$ cat config.mk
export PLATFORM = asap7
export DESIGN_NAME = pipeline_hazard_ctrl
export DESIGN_NICKNAME = d
export VERILOG_FILES = /design/src/rtl/pipeline_hazard_ctrl.sv
export SDC_FILE = /design/constraint.sdc
export NUM_CORES = 1
export LEC_CHECK = 0
export BUFFER_PORTS_ARGS = -buffer_cell BUFx2_ASAP7_75t_R
export CAP_MARGIN = 15
export CORE_MARGIN = 1
export CORE_UTILIZATION = 47
export CORNER = TC
export DETAILED_ROUTE_END_ITERATION = 7
export PLACE_DENSITY = 0.78
export SETUP_SLACK_MARGIN = 40.0
export SYNTH_ARGS = -nofsm -noshare
export SYNTH_HDL_FRONTEND = slang
export SYNTH_SLANG_ARGS = --single-unit
$ cat constraint.sdc
# times in ps, capacitances in fF
create_clock -name clk -period 315 [get_ports clk]
set_input_delay 15.75 -clock clk [delete_from_list [all_inputs] [get_ports clk]]
set_output_delay 15.75 -clock clk [all_outputs]
set_load 0.5 [all_outputs]
$ cat src/rtl/pipeline_hazard_ctrl.sv
// Hazard detection, operand forwarding, branch flush and halt drain for the 5-stage pipeline.
// Optional feature macro: HAZARD_FORWARD_EN (forwarding on, only load-use hazards stall).
module pipeline_hazard_ctrl #(
    parameter int CNT_W = 16
) (
    input  logic             clk,
    input  logic             reset,
    input  logic             halt,
    input  logic [3:0]       RaD,
    input  logic [3:0]       RbD,
    input  logic             UseRaD,
    input  logic             UseRbD,
    input  logic [3:0]       RdE,
    input  logic             RegWriteE,
    input  logic [1:0]       MemToRegE,
    input  logic [3:0]       RdM,
    input  logic             RegWriteM,
    input  logic [1:0]       MemToRegM,
    input  logic [3:0]       RdW,
    input  logic             RegWriteW,
    input  logic             PCSrcW,
    output logic             PCEn,
    output logic             FDEn,
    output logic             FDClr,
    output logic             DEClr,
    output logic             EMClr,
    output logic             MWClr,
    output logic [1:0]       ForwardAE,
    output logic [1:0]       ForwardBE,
    output logic             Halted,
    output logic [CNT_W-1:0] StallCount
);
    typedef enum logic [1:0] {RUN, DRAIN, HALTED} state_t;

    state_t           r_state;
    state_t           w_state_nxt;
    logic [1:0]       r_drain_cnt;
    logic [1:0]       w_drain_cnt_nxt;
    logic [CNT_W-1:0] r_stall_cnt;
    logic             w_stall;
    logic             w_stall_applied;
    logic [1:0]       w_fwd_a;
    logic [1:0]       w_fwd_b;

    // R15 is the PC and never participates in a dependency.
    function automatic logic src_match(input logic use_s, input logic [3:0] rs,
                                       input logic [3:0] rd, input logic we);
        return use_s && we && (rs == rd) && (rd != 4'd15);
    endfunction

    function automatic logic [CNT_W-1:0] sat_inc(input logic [CNT_W-1:0] v);
        return (&v) ? v : v + {{(CNT_W-1){1'b0}}, 1'b1};
    endfunction

`ifdef HAZARD_FORWARD_EN
    logic [3:0] r_ra_p1;
    logic [3:0] r_rb_p1;
    logic       r_use_ra_p1;
    logic       r_use_rb_p1;

    // Decode -> Execute: source tags follow the instruction; a cleared slot carries no reads.
    always_ff @(posedge clk) begin
        r_ra_p1 <= RaD;
        r_rb_p1 <= RbD;
        if (reset) begin
            r_use_ra_p1 <= 1'b0;
            r_use_rb_p1 <= 1'b0;
        end else begin
            r_use_ra_p1 <= UseRaD & ~DEClr;
            r_use_rb_p1 <= UseRbD & ~DEClr;
        end
    end

    // A load still in Memory has no data to forward yet; Memory shadows WriteBack regardless.
    function automatic logic [1:0] fwd_sel(input logic use_s, input logic [3:0] rs);
        if (src_match(use_s, rs, RdM, RegWriteM))
            return (MemToRegM == 2'b00) ? 2'b10 : 2'b00;
        else if (src_match(use_s, rs, RdW, RegWriteW))
            return 2'b01;
        return 2'b00;
    endfunction

    assign w_stall = (src_match(UseRaD, RaD, RdE, RegWriteE) ||
                      src_match(UseRbD, RbD, RdE, RegWriteE)) && (MemToRegE != 2'b00);
    assign w_fwd_a = fwd_sel(r_use_ra_p1, r_ra_p1);
    assign w_fwd_b = fwd_sel(r_use_rb_p1, r_rb_p1);
`else
    logic w_unused;

    assign w_stall = src_match(UseRaD, RaD, RdE, RegWriteE) || src_match(UseRbD, RbD, RdE, RegWriteE) ||
                     src_match(UseRaD, RaD, RdM, RegWriteM) || src_match(UseRbD, RbD, RdM, RegWriteM) ||
                     src_match(UseRaD, RaD, RdW, RegWriteW) || src_match(UseRbD, RbD, RdW, RegWriteW);
    assign w_fwd_a  = 2'b00;
    assign w_fwd_b  = 2'b00;
    assign w_unused = ^{MemToRegE, MemToRegM};
`endif

    always_ff @(posedge clk) begin
        if (reset) begin
            r_state     <= RUN;
            r_drain_cnt <= 2'd0;
            r_stall_cnt <= '0;
        end else begin
            r_state     <= w_state_nxt;
            r_drain_cnt <= w_drain_cnt_nxt;
            if (w_stall_applied)
                r_stall_cnt <= sat_inc(r_stall_cnt);
        end
    end

    always_comb begin
        w_state_nxt     = r_state;
        w_drain_cnt_nxt = r_drain_cnt;
        case (r_state)
            RUN: begin
                if (halt) begin
                    w_state_nxt     = DRAIN;
                    w_drain_cnt_nxt = 2'd0;
                end
            end
            DRAIN: begin
                if (!halt) begin
                    w_state_nxt     = RUN;
                    w_drain_cnt_nxt = 2'd0;
                end else if (PCSrcW) begin
                    w_drain_cnt_nxt = 2'd0;
                end else if (r_drain_cnt == 2'd3) begin
                    w_state_nxt     = HALTED;
                    w_drain_cnt_nxt = 2'd0;
                end else begin
                    w_drain_cnt_nxt = r_drain_cnt + 2'd1;
                end
            end
            HALTED: begin
                if (!halt)
                    w_state_nxt = RUN;
            end
            default: w_state_nxt = RUN;
        endcase
    end

    always_comb begin
        PCEn            = 1'b1;
        FDEn            = 1'b1;
        FDClr           = 1'b0;
        DEClr           = 1'b0;
        EMClr           = 1'b0;
        MWClr           = 1'b0;
        ForwardAE       = w_fwd_a;
        ForwardBE       = w_fwd_b;
        Halted          = 1'b0;
        w_stall_applied = 1'b0;
        if (reset) begin
            PCEn      = 1'b0;
            FDEn      = 1'b0;
            {FDClr, DEClr, EMClr, MWClr} = 4'b1111;
            ForwardAE = 2'b00;
            ForwardBE = 2'b00;
        end else if (PCSrcW) begin
            {FDClr, DEClr, EMClr, MWClr} = 4'b1111;
        end else if (r_state == DRAIN) begin
            PCEn  = 1'b0;
            FDClr = 1'b1;
        end else if (r_state == HALTED) begin
            PCEn   = 1'b0;
            FDEn   = 1'b0;
            {FDClr, DEClr, EMClr, MWClr} = 4'b1111;
            Halted = 1'b1;
        end else if (w_stall) begin
            PCEn            = 1'b0;
            FDEn            = 1'b0;
            DEClr           = 1'b1;
            w_stall_applied = 1'b1;
        end
    end

    assign StallCount = r_stall_cnt;
endmodule
$ cat asap7_excerpts/config.mk
# From asap7/config.mk (excerpt)
# A value set with ?= is a default, which the design's own settings replace.
export DONT_USE_CELLS          = *x1p*_ASAP7* *xp*_ASAP7*
export DONT_USE_CELLS          += SDF* ICG*
export MIN_ROUTING_LAYER       ?= M2
export MIN_CLK_ROUTING_LAYER   ?= M4
export MAX_ROUTING_LAYER       ?= M7
$ cat asap7_excerpts/tech.lef
# From asap7/lef/asap7_tech_1x_201209.lef (excerpt)
LAYER M2
  TYPE ROUTING ;
  DIRECTION HORIZONTAL ;
  WIDTH 0.018 ;
  PITCH 0.045 0.036 ;
END M2
LAYER M3
  TYPE ROUTING ;
  DIRECTION VERTICAL ;
  PITCH 0.036 ;
  WIDTH 0.018 ;
END M3
LAYER M4
  TYPE ROUTING ;
  DIRECTION HORIZONTAL ;
  PITCH 0.048 ;
  WIDTH 0.024 ;
END M4
LAYER M5
  TYPE ROUTING ;
  DIRECTION VERTICAL ;
  PITCH 0.048 ;
  WIDTH 0.024 ;
END M5
LAYER M6
  TYPE ROUTING ;
  DIRECTION HORIZONTAL ;
  PITCH 0.064 ;
  WIDTH 0.032 ;
END M6
LAYER M7
  TYPE ROUTING ;
  DIRECTION VERTICAL ;
  PITCH 0.064 ;
  WIDTH 0.032 ;
  TYPE ROUTING ;
  DIRECTION VERTICAL ;
END M7
# From asap7/lef/asap7sc7p5t_28_R_1x_220121a.lef (excerpt)
SITE asap7sc7p5t
  CLASS CORE ;
  SIZE 0.054 BY 0.270 ;
END asap7sc7p5t
$ cat asap7_excerpts/setRC.tcl
# From asap7/setRC.tcl (excerpt)
# kohm/um and fF/um, for estimates until the routed wires are extracted.
set_layer_rc -layer M2 -resistance 4.62311E-02 -capacitance 1.84542E-01
set_layer_rc -layer M3 -resistance 3.63251E-02 -capacitance 1.53955E-01
set_layer_rc -layer M4 -resistance 2.03083E-02 -capacitance 1.89434E-01
set_layer_rc -layer M5 -resistance 1.93005E-02 -capacitance 1.71593E-01
set_layer_rc -layer M6 -resistance 1.18619E-02 -capacitance 1.76146E-01
set_layer_rc -layer M7 -resistance 1.25311E-02 -capacitance 1.47030E-01
set_wire_rc -signal -resistance 3.23151E-02 -capacitance 1.73323E-01
set_wire_rc -clock -resistance 5.13971E-02 -capacitance 1.44549E-01
$ cat asap7_excerpts/cells.lib
/* Parts of the Liberty data used for synthesis and timing (excerpt, values as in the source). It
   holds, for a selection of cell families, the type with the most instances after synthesis of the
   first run. Some cells of the worst setup path after layout of the first run are included. Delay
   tables are given for some arcs of that path. Units and nominal conditions, the same in each file,
   are given once. Other cells, attributes and tables are omitted. */
/* asap7/lib/NLDM/asap7sc7p5t_INVBUF_RVT_TT_nldm_220122.lib.gz */
library (asap7sc7p5t_INVBUF_RVT_TT_nldm_211120) {
  delay_model : table_lookup;
  capacitive_load_unit (1,ff);
  leakage_power_unit : "1pW";
  time_unit : "1ps";
  voltage_unit : "1V";
  nom_temperature : 25;
  nom_voltage : 0.7;
  operating_conditions (PVT_0P7V_25C) {
    process : 1;
    temperature : 25;
    voltage : 0.7;
  }
  cell (INVx1_ASAP7_75t_R) {
    area : 0.04374;
    leakage_power () {
      value : 51.1588;
    }
    pin (Y) {
      direction : output;
      function : "!A";
      max_capacitance : 46.08;
    }
    pin (A) {
      direction : input;
      capacitance : 0.619928;
      rise_capacitance : 0.619928;
      fall_capacitance : 0.619647;
    }
  }
}
/* asap7/lib/NLDM/asap7sc7p5t_SEQ_RVT_TT_nldm_220123.lib */
library (asap7sc7p5t_SEQ_RVT_TT_nldm_220123) {
  lu_table_template (delay_template_7x7) {
    variable_1 : input_net_transition;
    variable_2 : total_output_net_capacitance;
  }
  cell (DFFHQNx1_ASAP7_75t_R) {
    area : 0.2916;
    leakage_power () {
      value : 229.737;
    }
    pin (QN) {
      direction : output;
      function : "IQN";
      max_capacitance : 46.08;
      timing () {
        related_pin : "CLK";
        timing_sense : non_unate;
        timing_type : rising_edge;
        cell_fall (delay_template_7x7) {
          index_1 ("5, 10, 20, 40, 80, 160, 320");
          index_2 ("0.72, 1.44, 2.88, 5.76, 11.52, 23.04, 46.08");
          values ( \
            "45.3965, 50.6291, 58.9449, 71.3712, 92.0028, 130.155, 205.035", \
            "47.1353, 52.3665, 60.6831, 73.1098, 93.7363, 131.906, 206.78", \
            "50.4067, 55.6394, 63.9543, 76.3841, 97.0178, 135.181, 210.049", \
            "56.0443, 61.2689, 69.5821, 82.014, 102.663, 140.816, 215.688", \
            "63.7522, 69.0054, 77.3232, 89.7627, 110.403, 148.556, 223.446", \
            "74.2208, 79.4393, 87.7537, 100.194, 120.85, 159.017, 233.905", \
            "88.24, 93.4425, 101.744, 114.199, 134.848, 173.039, 247.907" \
          );
        }
      }
    }
    pin (CLK) {
      direction : input;
      capacitance : 0.474736;
      rise_capacitance : 0.474467;
      fall_capacitance : 0.474736;
    }
    pin (D) {
      direction : input;
      capacitance : 0.558822;
      rise_capacitance : 0.558822;
      fall_capacitance : 0.555706;
    }
    ff (IQN,IQNN) {
      clocked_on : "CLK";
      next_state : "!D";
    }
  }
}
/* asap7/lib/NLDM/asap7sc7p5t_SIMPLE_RVT_TT_nldm_211120.lib.gz */
library (asap7sc7p5t_SIMPLE_RVT_TT_nldm_211120) {
  lu_table_template (delay_template_7x7_x1) {
    variable_1 : input_net_transition;
    variable_2 : total_output_net_capacitance;
  }
  cell (NAND3x2_ASAP7_75t_R) {
    area : 0.2916;
    pin (Y) {
      direction : output;
      function : "(!A) + (!B) + (!C)";
      max_capacitance : 92.16;
      timing () {
        related_pin : "A";
        timing_sense : negative_unate;
        timing_type : combinational;
        cell_rise (delay_template_7x7_x1) {
          index_1 ("5, 10, 20, 40, 80, 160, 320");
          index_2 ("1.44, 2.88, 5.76, 11.52, 23.04, 46.08, 92.16");
          values ( \
            "10.0111, 13.2101, 19.2395, 30.9823, 53.9194, 99.8116, 191.5", \
            "11.6855, 14.8976, 20.9829, 32.7412, 55.7795, 101.688, 193.45", \
            "15.0663, 18.3944, 24.4955, 36.3726, 59.4762, 105.506, 197.161", \
            "19.9792, 24.3837, 31.6093, 43.3951, 66.7025, 112.613, 204.164", \
            "27.0679, 33.1407, 42.8769, 57.9245, 81.8119, 127.144, 219.245", \
            "37.7032, 45.8685, 59.0778, 79.4407, 110.022, 157.381, 248.88", \
            "54.1809, 64.9756, 82.8188, 109.901, 152.677, 215.081, 310.711" \
          );
        }
      }
    }
    pin (A) {
      direction : input;
      capacitance : 2.64384;
      rise_capacitance : 2.63564;
      fall_capacitance : 2.64384;
    }
    pin (B) {
      direction : input;
      capacitance : 2.58437;
      rise_capacitance : 2.58437;
      fall_capacitance : 2.48256;
    }
    pin (C) {
      direction : input;
      capacitance : 2.38467;
      rise_capacitance : 2.38467;
      fall_capacitance : 2.26772;
    }
  }
  cell (OR5x1_ASAP7_75t_R) {
    area : 0.11664;
    pin (Y) {
      direction : output;
      function : "(A) + (B) + (C) + (D) + (E)";
      max_capacitance : 46.08;
      timing () {
        related_pin : "A";
        timing_sense : positive_unate;
        timing_type : combinational;
        cell_fall (delay_template_7x7_x1) {
          index_1 ("5, 10, 20, 40, 80, 160, 320");
          index_2 ("0.72, 1.44, 2.88, 5.76, 11.52, 23.04, 46.08");
          values ( \
            "36.8071, 41.353, 48.6272, 60.4878, 81.0012, 119.188, 194.038", \
            "37.5952, 42.1319, 49.4016, 61.2732, 81.7868, 119.969, 194.811", \
            "39.6662, 44.2094, 51.4692, 63.3391, 83.8925, 122.037, 196.901", \
            "45.0645, 49.4377, 56.6735, 68.7139, 89.2753, 127.391, 202.287", \
            "54.0777, 58.7202, 66.1094, 78.1715, 98.5103, 136.784, 211.576", \
            "67.3983, 72.0429, 79.4528, 91.5553, 112.456, 150.986, 225.877", \
            "86.2569, 91.3005, 98.9752, 111.239, 132.192, 170.899, 246.521" \
          );
        }
      }
    }
    pin (A) {
      direction : input;
      capacitance : 0.516661;
      rise_capacitance : 0.516661;
      fall_capacitance : 0.515297;
    }
    pin (B) {
      direction : input;
      capacitance : 0.469667;
      rise_capacitance : 0.458156;
      fall_capacitance : 0.469667;
    }
    pin (C) {
      direction : input;
      capacitance : 0.468006;
      rise_capacitance : 0.456165;
      fall_capacitance : 0.468006;
    }
    pin (D) {
      direction : input;
      capacitance : 0.468636;
      rise_capacitance : 0.457041;
      fall_capacitance : 0.468636;
    }
    pin (E) {
      direction : input;
      capacitance : 0.505944;
      rise_capacitance : 0.493509;
      fall_capacitance : 0.505944;
    }
  }
  cell (XNOR2x2_ASAP7_75t_R) {
    area : 0.16038;
    leakage_power () {
      value : 236.537;
    }
    pin (Y) {
      direction : output;
      function : "(A * B) + (!A * !B)";
      max_capacitance : 92.16;
    }
    pin (A) {
      direction : input;
      capacitance : 0.972655;
      rise_capacitance : 0.968393;
      fall_capacitance : 0.972655;
    }
    pin (B) {
      direction : input;
      capacitance : 0.940348;
      rise_capacitance : 0.940348;
      fall_capacitance : 0.83577;
    }
  }
}
### The excerpt's cells in the synthesized netlist of the first run

Instances and area
* INVx1: number 32, area 1.400 um2
* DFFHQNx1: number 20, area 5.832 um2
* XNOR2x2: number 17, area 2.726 um2
* OR5x1: number 4, area 0.467 um2
* NAND3x2: number 1, area 0.292 um2
* other types (26): number 117, area 11.941 um2
* total: number 191, area 22.657 um2

### Worst setup path after layout of the first run, arc by arc

Extracted parasitics: loads include the wires, and delays are computed at the effective capacitance, not at the whole load.

* path kind: register to register
* clock arrival at the launching flip-flop: 47.0 ps

Arcs
* DFFHQNx1: pins CLK to QN, edges rise to fall, wire delay to the input 0.0 ps, slew at the input 36.1 ps, load 1.26 fF, arc delay 58.8 ps
* OR5x1: pins E to Y, edges fall to fall, wire delay to the input 0.1 ps, slew at the input 23.3 ps, load 1.31 fF, arc delay 52.6 ps
* OR5x1: pins D to Y, edges fall to fall, wire delay to the input 0.1 ps, slew at the input 20.6 ps, load 0.72 fF, arc delay 48.0 ps
* OR5x1: pins A to Y, edges fall to fall, wire delay to the input 0.1 ps, slew at the input 15.9 ps, load 2.45 fF, arc delay 48.3 ps
* BUFx3: pins A to Y, edges fall to fall, wire delay to the input 0.4 ps, slew at the input 29.5 ps, load 3.05 fF, arc delay 27.3 ps
* AND5x2: pins A to Y, edges fall to fall, wire delay to the input 0.3 ps, slew at the input 12.3 ps, load 4.47 fF, arc delay 28.4 ps
* NAND3x2: pins A to Y, edges fall to rise, wire delay to the input 0.3 ps, slew at the input 21.5 ps, load 1.39 fF, arc delay 15.3 ps
* AND3x2: pins C to Y, edges rise to rise, wire delay to the input 0.1 ps, slew at the input 20.2 ps, load 0.76 fF, arc delay 29.3 ps

* arrival time: 356.4 ps
* data required time: 349.2 ps
* path slack: -7.1 ps

==> key figures, run 1 <==
Worst setup path
  – Crit. End Element: flop
  – Slowest CP cell: DFFHQNx1
  – Crit path kind: flop to flop
  – Crit path top cell by count: OR5x1
  – Critical path fanouts, max: 4
  – Worst Path Buf+Inv: 1
  – Crit-path max cell delay: ~59 ps
  – Worst EP arrival: 356 ps
  – Crit start category: flop
  – Crit path cell chain: OR5x1, OR5x1, OR5x1, BUFx3, AND5x2, NAND3x2, AND3x2
  – Worst EP required: 349 ps
  – Largest delay share family, worst path: simple AND/OR/NAND/NOR gates
  – R2R setup slack: -7 ps

Status
  – Status: finished with violations
  – Failing checks: negative setup slack

CTS
  – H-tree depth: 1
  – Root Driver: BUFx2
  – Clock slew at reported path FFs: 36 ps
  – Worst-Skew Late Latency: 47 ps
  – CTS tree: done
  – CTS max path bufs: 2
  – CTS sink cnt: 20
  – CTS buffer count: 3

Synth
  – Synth cell types: 31
  – Cells after synthesis: 191
  – Sequential-to-total area share from yosys stat: 0.257
  – Synthesized area: 22.7 um2
  – Synth Register Bits: 20
  – Avg Cell Area, Syn: 0.119 um2
  – Number of synthesis warnings: 1

Detailed routing
  – Remaining antenna violation count after routing: 0
  – DR iter-0 viols: 32
  – Vias: 1931
  – Drt first pass iters: 4
  – DRT Wirelength: 476 um
  – DR DRC count: 0
  – Vias/cell: 6.17
  – Routed length per instance: ~1.5 um

Global route
  – Largest net degree at the start of global routing: 16
  – First-pass GRT wire length: a little under 800 um
  – GRT busiest layer: M3
  – M4 GRT Util: 0.0352
  – Vias in the first global route: 1954
  – Total Routing Usage GR: 0.0761
  – Grt total ovfl: 0
  – M3 usage in global routing: 0.158
  – M2 Usage GRT: 0.149

Power and ir drop
  – Leak Pwr: about 28 nW
  – Clk network pwr share: 0.246
  – Max VDD drop: 1300 uV
  – Sequential power share: 0.473
  – Internal power: ~110 uW
  – PwrDens: around 5300 nW/um2
  – Gate power share: 0.281
  – NetSw: 43.9 uW
  – Switching Share: 0.276

Floorplan
  – Core area: 46.7 um2
  – Site Rows: 25
  – Die Y: 8.94 um
  – Die area: 80.0 um2
  – Starting Density: 0.486
  – Die X: 8.94 um
  – Ports: 60

Final layout
  – Register area: around 5.8 um2
  – Nets: roughly 300
  – Fill cells: around 270
  – Layout Utilization: 0.643
  – Share of cells above drive strength 1: 0.456
  – Commonest non-fill, non-tap cell in the layout: BUFx2
  – Area growth syn-to-layout: 32.3%
  – ANT cells: 0
  – Area of the multi-input gates: 14.6 um2
  – Most frequent cells in the layout: BUFx2 (54), INVx1 (32), BUFx3 (23), DFFHQNx1 (20), XNOR2x2 (17)
  – Post-Layout Cell Count: 313

Timing
  – Max-slew violation count: 0
  – Final min period: 322 ps
  – Slew @ Worst Pin: 106 ps
  – Final count of negative-setup-slack endpoints: 6
  – FMAX: just over 3 GHz
  – Final worst-path cycle share: 1.02
  – Slew Limit Headroom: 0.670
  – Clock Skews: between 4 and 5 ps
  – Setup total negative slack: -30.2 ps
  – Post-route setup slack: -7.13 ps
  – Final hold violation count: 0
  – RSZ-0062 raised after global routing: true

Place
  – Dpl ws: -8.97 ps
  – Post-placement cell count: around 300
  – DP HPWL: 401 um
  – IO buf count: 51
  – Routability congestion estimate: between 0.5 and 0.6

Flow run
  – Number of max-cap violations: 0

Min path
  – Hold crit path type: primary input to flop
==> through the flow <==
stage                     area (um2)  hold WS, ps  power [mW]
after global placement          28.8         40.7       0.121
after detailed placement        28.8         41.2       0.121
after floorplan                 22.8         18.5       0.107
after global routing            30.0         2.56       0.163
after CTS                       29.6      0.00314       0.159
final                           30.0         2.19       0.159
==> per-layer routing <==
layer / up-vias / wire [um]
M2: 989 / 163
M4: 34 / 51
M6: 0 / 0
M3: 101 / 234
M1: 807 / -
M7: - / 0
M5: 0 / 26
==> power by group through the flow <==
stage	Combinational [mW]	Sequential, mW	Clock, mW
floorplan	0.0278	0.0788	0
global placement	0.0422	0.0786	0
detailed placement	0.0425	0.0786	0
CTS	0.0443	0.0752	0.0391
global route	0.0465	0.0751	0.0412
finish	0.0446	0.0752	0.0391
==> area by class of cell <==
class / count / area share
multi-input combinational: 125 / 0.485
timing repair buffer: 77 / 0.206
sequential: 20 / 0.195
inverter: 33 / 0.0486
tap: 50 / 0.0486
clock buffer: 4 / 0.0112
tie: 4 / 0.00584
==> final timing paths <==
| kind | from | endpoint | depth (start not counted) |
|---|---|---|---|
| max reg2reg | StallCount[11]$_SDFFE_PP0P_ | StallCount[3]$_SDFFE_PP0P_ | 7 |
| min | reset | StallCount[14]$_SDFFE_PP0P_ | 2 |
| min reg2reg | StallCount[12]$_SDFFE_PP0P_ | StallCount[12]$_SDFFE_PP0P_ | 1 |
| max | StallCount[11]$_SDFFE_PP0P_ | StallCount[3]$_SDFFE_PP0P_ | 7 |
==> cells by family after synthesis <==
| family | synth area share |
|---|---|
| other | 0.00193 |
| XOR/XNOR | 0.134 |
| AO/OA/AOI/OAI | 0.166 |
| flip-flops | 0.257 |
| AND/OR/NAND/NOR | 0.328 |
| buffers and inverters | 0.107 |
| adder cells (fa/ha/maj) | 0.00579 |
==> cells in the mapped netlist <==
cell type | count | area, um2
INVx1 | 32 | 1.40
DFFHQNx1 | 20 | 5.83
XNOR2x2 | 17 | 2.73
AND3x1 | 15 | 1.31
AND4x1 | 15 | 1.53
AO21x1 | 13 | 1.14
BUFx2 | 10 | 0.729
NOR2x1 | 9 | 0.787
AND5x1 | 7 | 0.816
AOI21x1 | 7 | 0.816
NAND2x1 | 7 | 0.612
OA21x2 | 6 | 0.612
OR3x1 | 4 | 0.350
OR5x1 | 4 | 0.467
OA211x2 | 3 | 0.350
AND2x2 | 2 | 0.175
AOI22x1 | 2 | 0.292
NAND3x1 | 2 | 0.321
OA222x2 | 2 | 0.350
OR4x1 | 2 | 0.204
XOR2x2 | 2 | 0.321
AND3x2 | 1 | 0.102
AND5x2 | 1 | 0.292
AOI221x1 | 1 | 0.204
BUFx3 | 1 | 0.0875
BUFx6f | 1 | 0.146
INVx2 | 1 | 0.0583
MAJx2 | 1 | 0.131
NAND3x2 | 1 | 0.292
NOR3x1 | 1 | 0.160
TIELOx1 | 1 | 0.0437
==> flip-flops by register name, indices dropped and copies added (netlist names) <==
register	flops
StallCount	16
r_drain_cnt	2
r_state	2
==> what timing repair did <==
item                                   CTS  global route
endpoints found under the hold margin    2             1
hold buffers                             2             1
gates resized for setup                  5             1
pin swaps                                7             3
setup endpoints to repair               18            16
setup buffers                            3             1
(Power assumes the default switching activity.)
==> inputs of run 2 (changes only) <==
==> constraint.sdc (replaced) <==
# times in ps, capacitances in fF
create_clock -name clk -period 315 [get_ports clk]
set_input_delay 78.75 -clock clk [delete_from_list [all_inputs] [get_ports clk]]
set_output_delay 78.75 -clock clk [all_outputs]
set_load 0.5 [all_outputs]
==> key figures, run 2 (synthesis gave the netlist of run 1 again) <==
Status
  – Status: finished with violations
  – Failing checks: negative setup slack

CTS
  – Root Driver: BUFx2
  – Clock slew at reported path FFs: 36 ps
  – CTS max path bufs: 2
  – CTS sink cnt: 20
  – H-tree depth: 1
  – Worst-Skew Late Latency: roughly 47 ps
  – CTS tree: done
  – CTS buffer count: 3

Final layout
  – Share of cells above drive strength 1: 0.487
  – Finished layout cell area: roughly 33 um2
  – Commonest non-fill, non-tap cell in the layout: BUFx3
  – Most frequent cells in the layout: BUFx3 (42), INVx1 (30), BUFx2 (28), DFFHQNx1 (20), XNOR2x2 (17)
  – Layout Utilization: 0.707
  – Nets: 305
  – Number of flip-flops in the largest register: 16
  – ANT cells: 0
  – Post-Layout Cell Count: ~320
  – Area growth syn-to-layout: 45.6%

Worst setup path
  – FF-to-FF Start: StallCount[11]$_SDFFE_PP0P_
  – Worst Path Buf+Inv: 2
  – Critical Path Start: RbD[1]
  – Crit path kind: primary input to primary output
  – Slowest CP cell: OR5x1
  – Crit path cell chain: BUFx12f, XNOR2x2, AND5x1, OA21x2, OR5x1, MAJx2, OR3x1, BUFx3
  – Worst EP required: between 200 and 250 ps
  – Critical path fanouts, max: 4
  – Largest delay share family, worst path: simple AND/OR/NAND/NOR gates
  – Crit start category: primary input
  – Crit-path max cell delay: 49 ps
  – Worst EP arrival: 305 ps
  – Crit. End Element: primary output

Detailed routing
  – Remaining antenna violation count after routing: 0
  – Drt first pass iters: 3
  – Vias/cell: 6.31
  – DR DRC count: 0
  – Routed length per instance: approximately 1.6 um
  – DR iter-0 viols: 21
  – DRT Wirelength: 507 um
  – Vias: 2025

Place
  – Placed inst area: 29.8 um2
  – IO buf count: 51
  – DP HPWL: 392 um
  – Post-placement cell count: 311
  – Routability congestion estimate: 0.519

Floorplan
  – Die X: approximately 8.9 um
  – Die area: 80.0 um2
  – Core area: 46.7 um2
  – Starting Density: 0.486
  – Site Rows: 25
  – Ports: 60
  – Die Y: 8.94 um

Timing
  – Clock Skews: between 3 and 4 ps
  – Slew Limit Headroom: 0.840
  – FMAX: 2.61 GHz
  – RSZ-0062 raised after global routing: true
  – Post-route setup slack: -68.8 ps
  – Final min period: ~380 ps
  – Max-slew violation count: 0
  – Final hold violation count: 0
  – Final count of negative-setup-slack endpoints: 8
  – Final worst-path cycle share: 1.22
  – Worst hold slack: 46.9 ps
  – Slew @ Worst Pin: 51.2 ps

Power and ir drop
  – PnR Total Power: 168 uW
  – PwrDens: 5100 nW/um2
  – Leak Pwr: 32.1 nW
  – Max VDD drop: 1570 uV

Global route
  – Largest net degree at the start of global routing: 25
  – Vias in the first global route: 2051
  – Total Routing Usage GR: 0.0823
  – Grt total ovfl: 0
  – First-pass GRT wire length: 858 um

Min path
  – Hold crit path type: primary input to flop
  – Worst Hold Launch: halt

Flow run
  – Number of max-cap violations: 0
==> run 2: cell count changes in the layout (fill, tap and decap cells not counted), moves of 2 or more <==
cell     previous run  this run
INVx1              32        30
INVx2               1         3
BUFx2              54        28
AND5x2              2         4
BUFx3              23        42
BUFx6f              3         9
BUFx4f              1         3
AND5x1              6         4
BUFx12f             0         6
==> run 2: final cells by class <==
class,count,area [um2]
clock buffers,4,0.335
well taps,50,1.46
flip-flops and latches,20,5.83
fillers,238,13.7
repair buffers,85,8.73
inverters,33,1.49
multi-input cells,125,15.0
tie cells,4,0.175
==> run 2: power by group <==
group | switching, mW | leakage, nW | total, mW | internal [mW]
clock network | 0.0239 | 0.341 | 0.0396 | 0.0156
registers | 0.000357 | 4.38 | 0.0752 | 0.0749
logic | 0.0207 | 27.4 | 0.0534 | 0.0326
==> run 2: what timing repair did <==
item | CTS | global route
resized for setup | 67 | 2
hold buffers | 0 | 0
pin swaps | 35 | 7
setup buffers | 5 | 1
endpoints found under the setup margin | 23 | 22
==> run 2: path summary, 6_finish.rpt <==
check	slack [ps]	end	cells past startpoint
max	-69	DEClr	8
max reg2reg	-8	StallCount[3]$_SDFFE_PP0P_	7
min reg2reg	54	StallCount[12]$_SDFFE_PP0P_	1
min	47	r_state[0]$_SDFFE_PP0P_	2
==> run 2: metal layers <==
metal	routed length (um)	share of wire	vias up	track usage
M2	168	0.33	1056	0.153
M6	0	0	0	0
M5	35	0.069	0	0.0363
M3	255	0.50	108	0.176
M4	48	0.095	38	0.0352
M1	-	-	823	-
M7	0	0	-	0
==> run 2: per-stage QoR <==
| step | setup TNS (ps) | setup WS (ps) |
|---|---|---|
| 5_1_grt | -259 | -71.5 |
| 6_report | -182 | -68.8 |
| 4_1_cts | -167 | -66.5 |
| 3_3_place_gp | -827 | -75.4 |
| 3_5_place_dp | -851 | -76.6 |
| 2_1_floorplan | -170 | -43.7 |
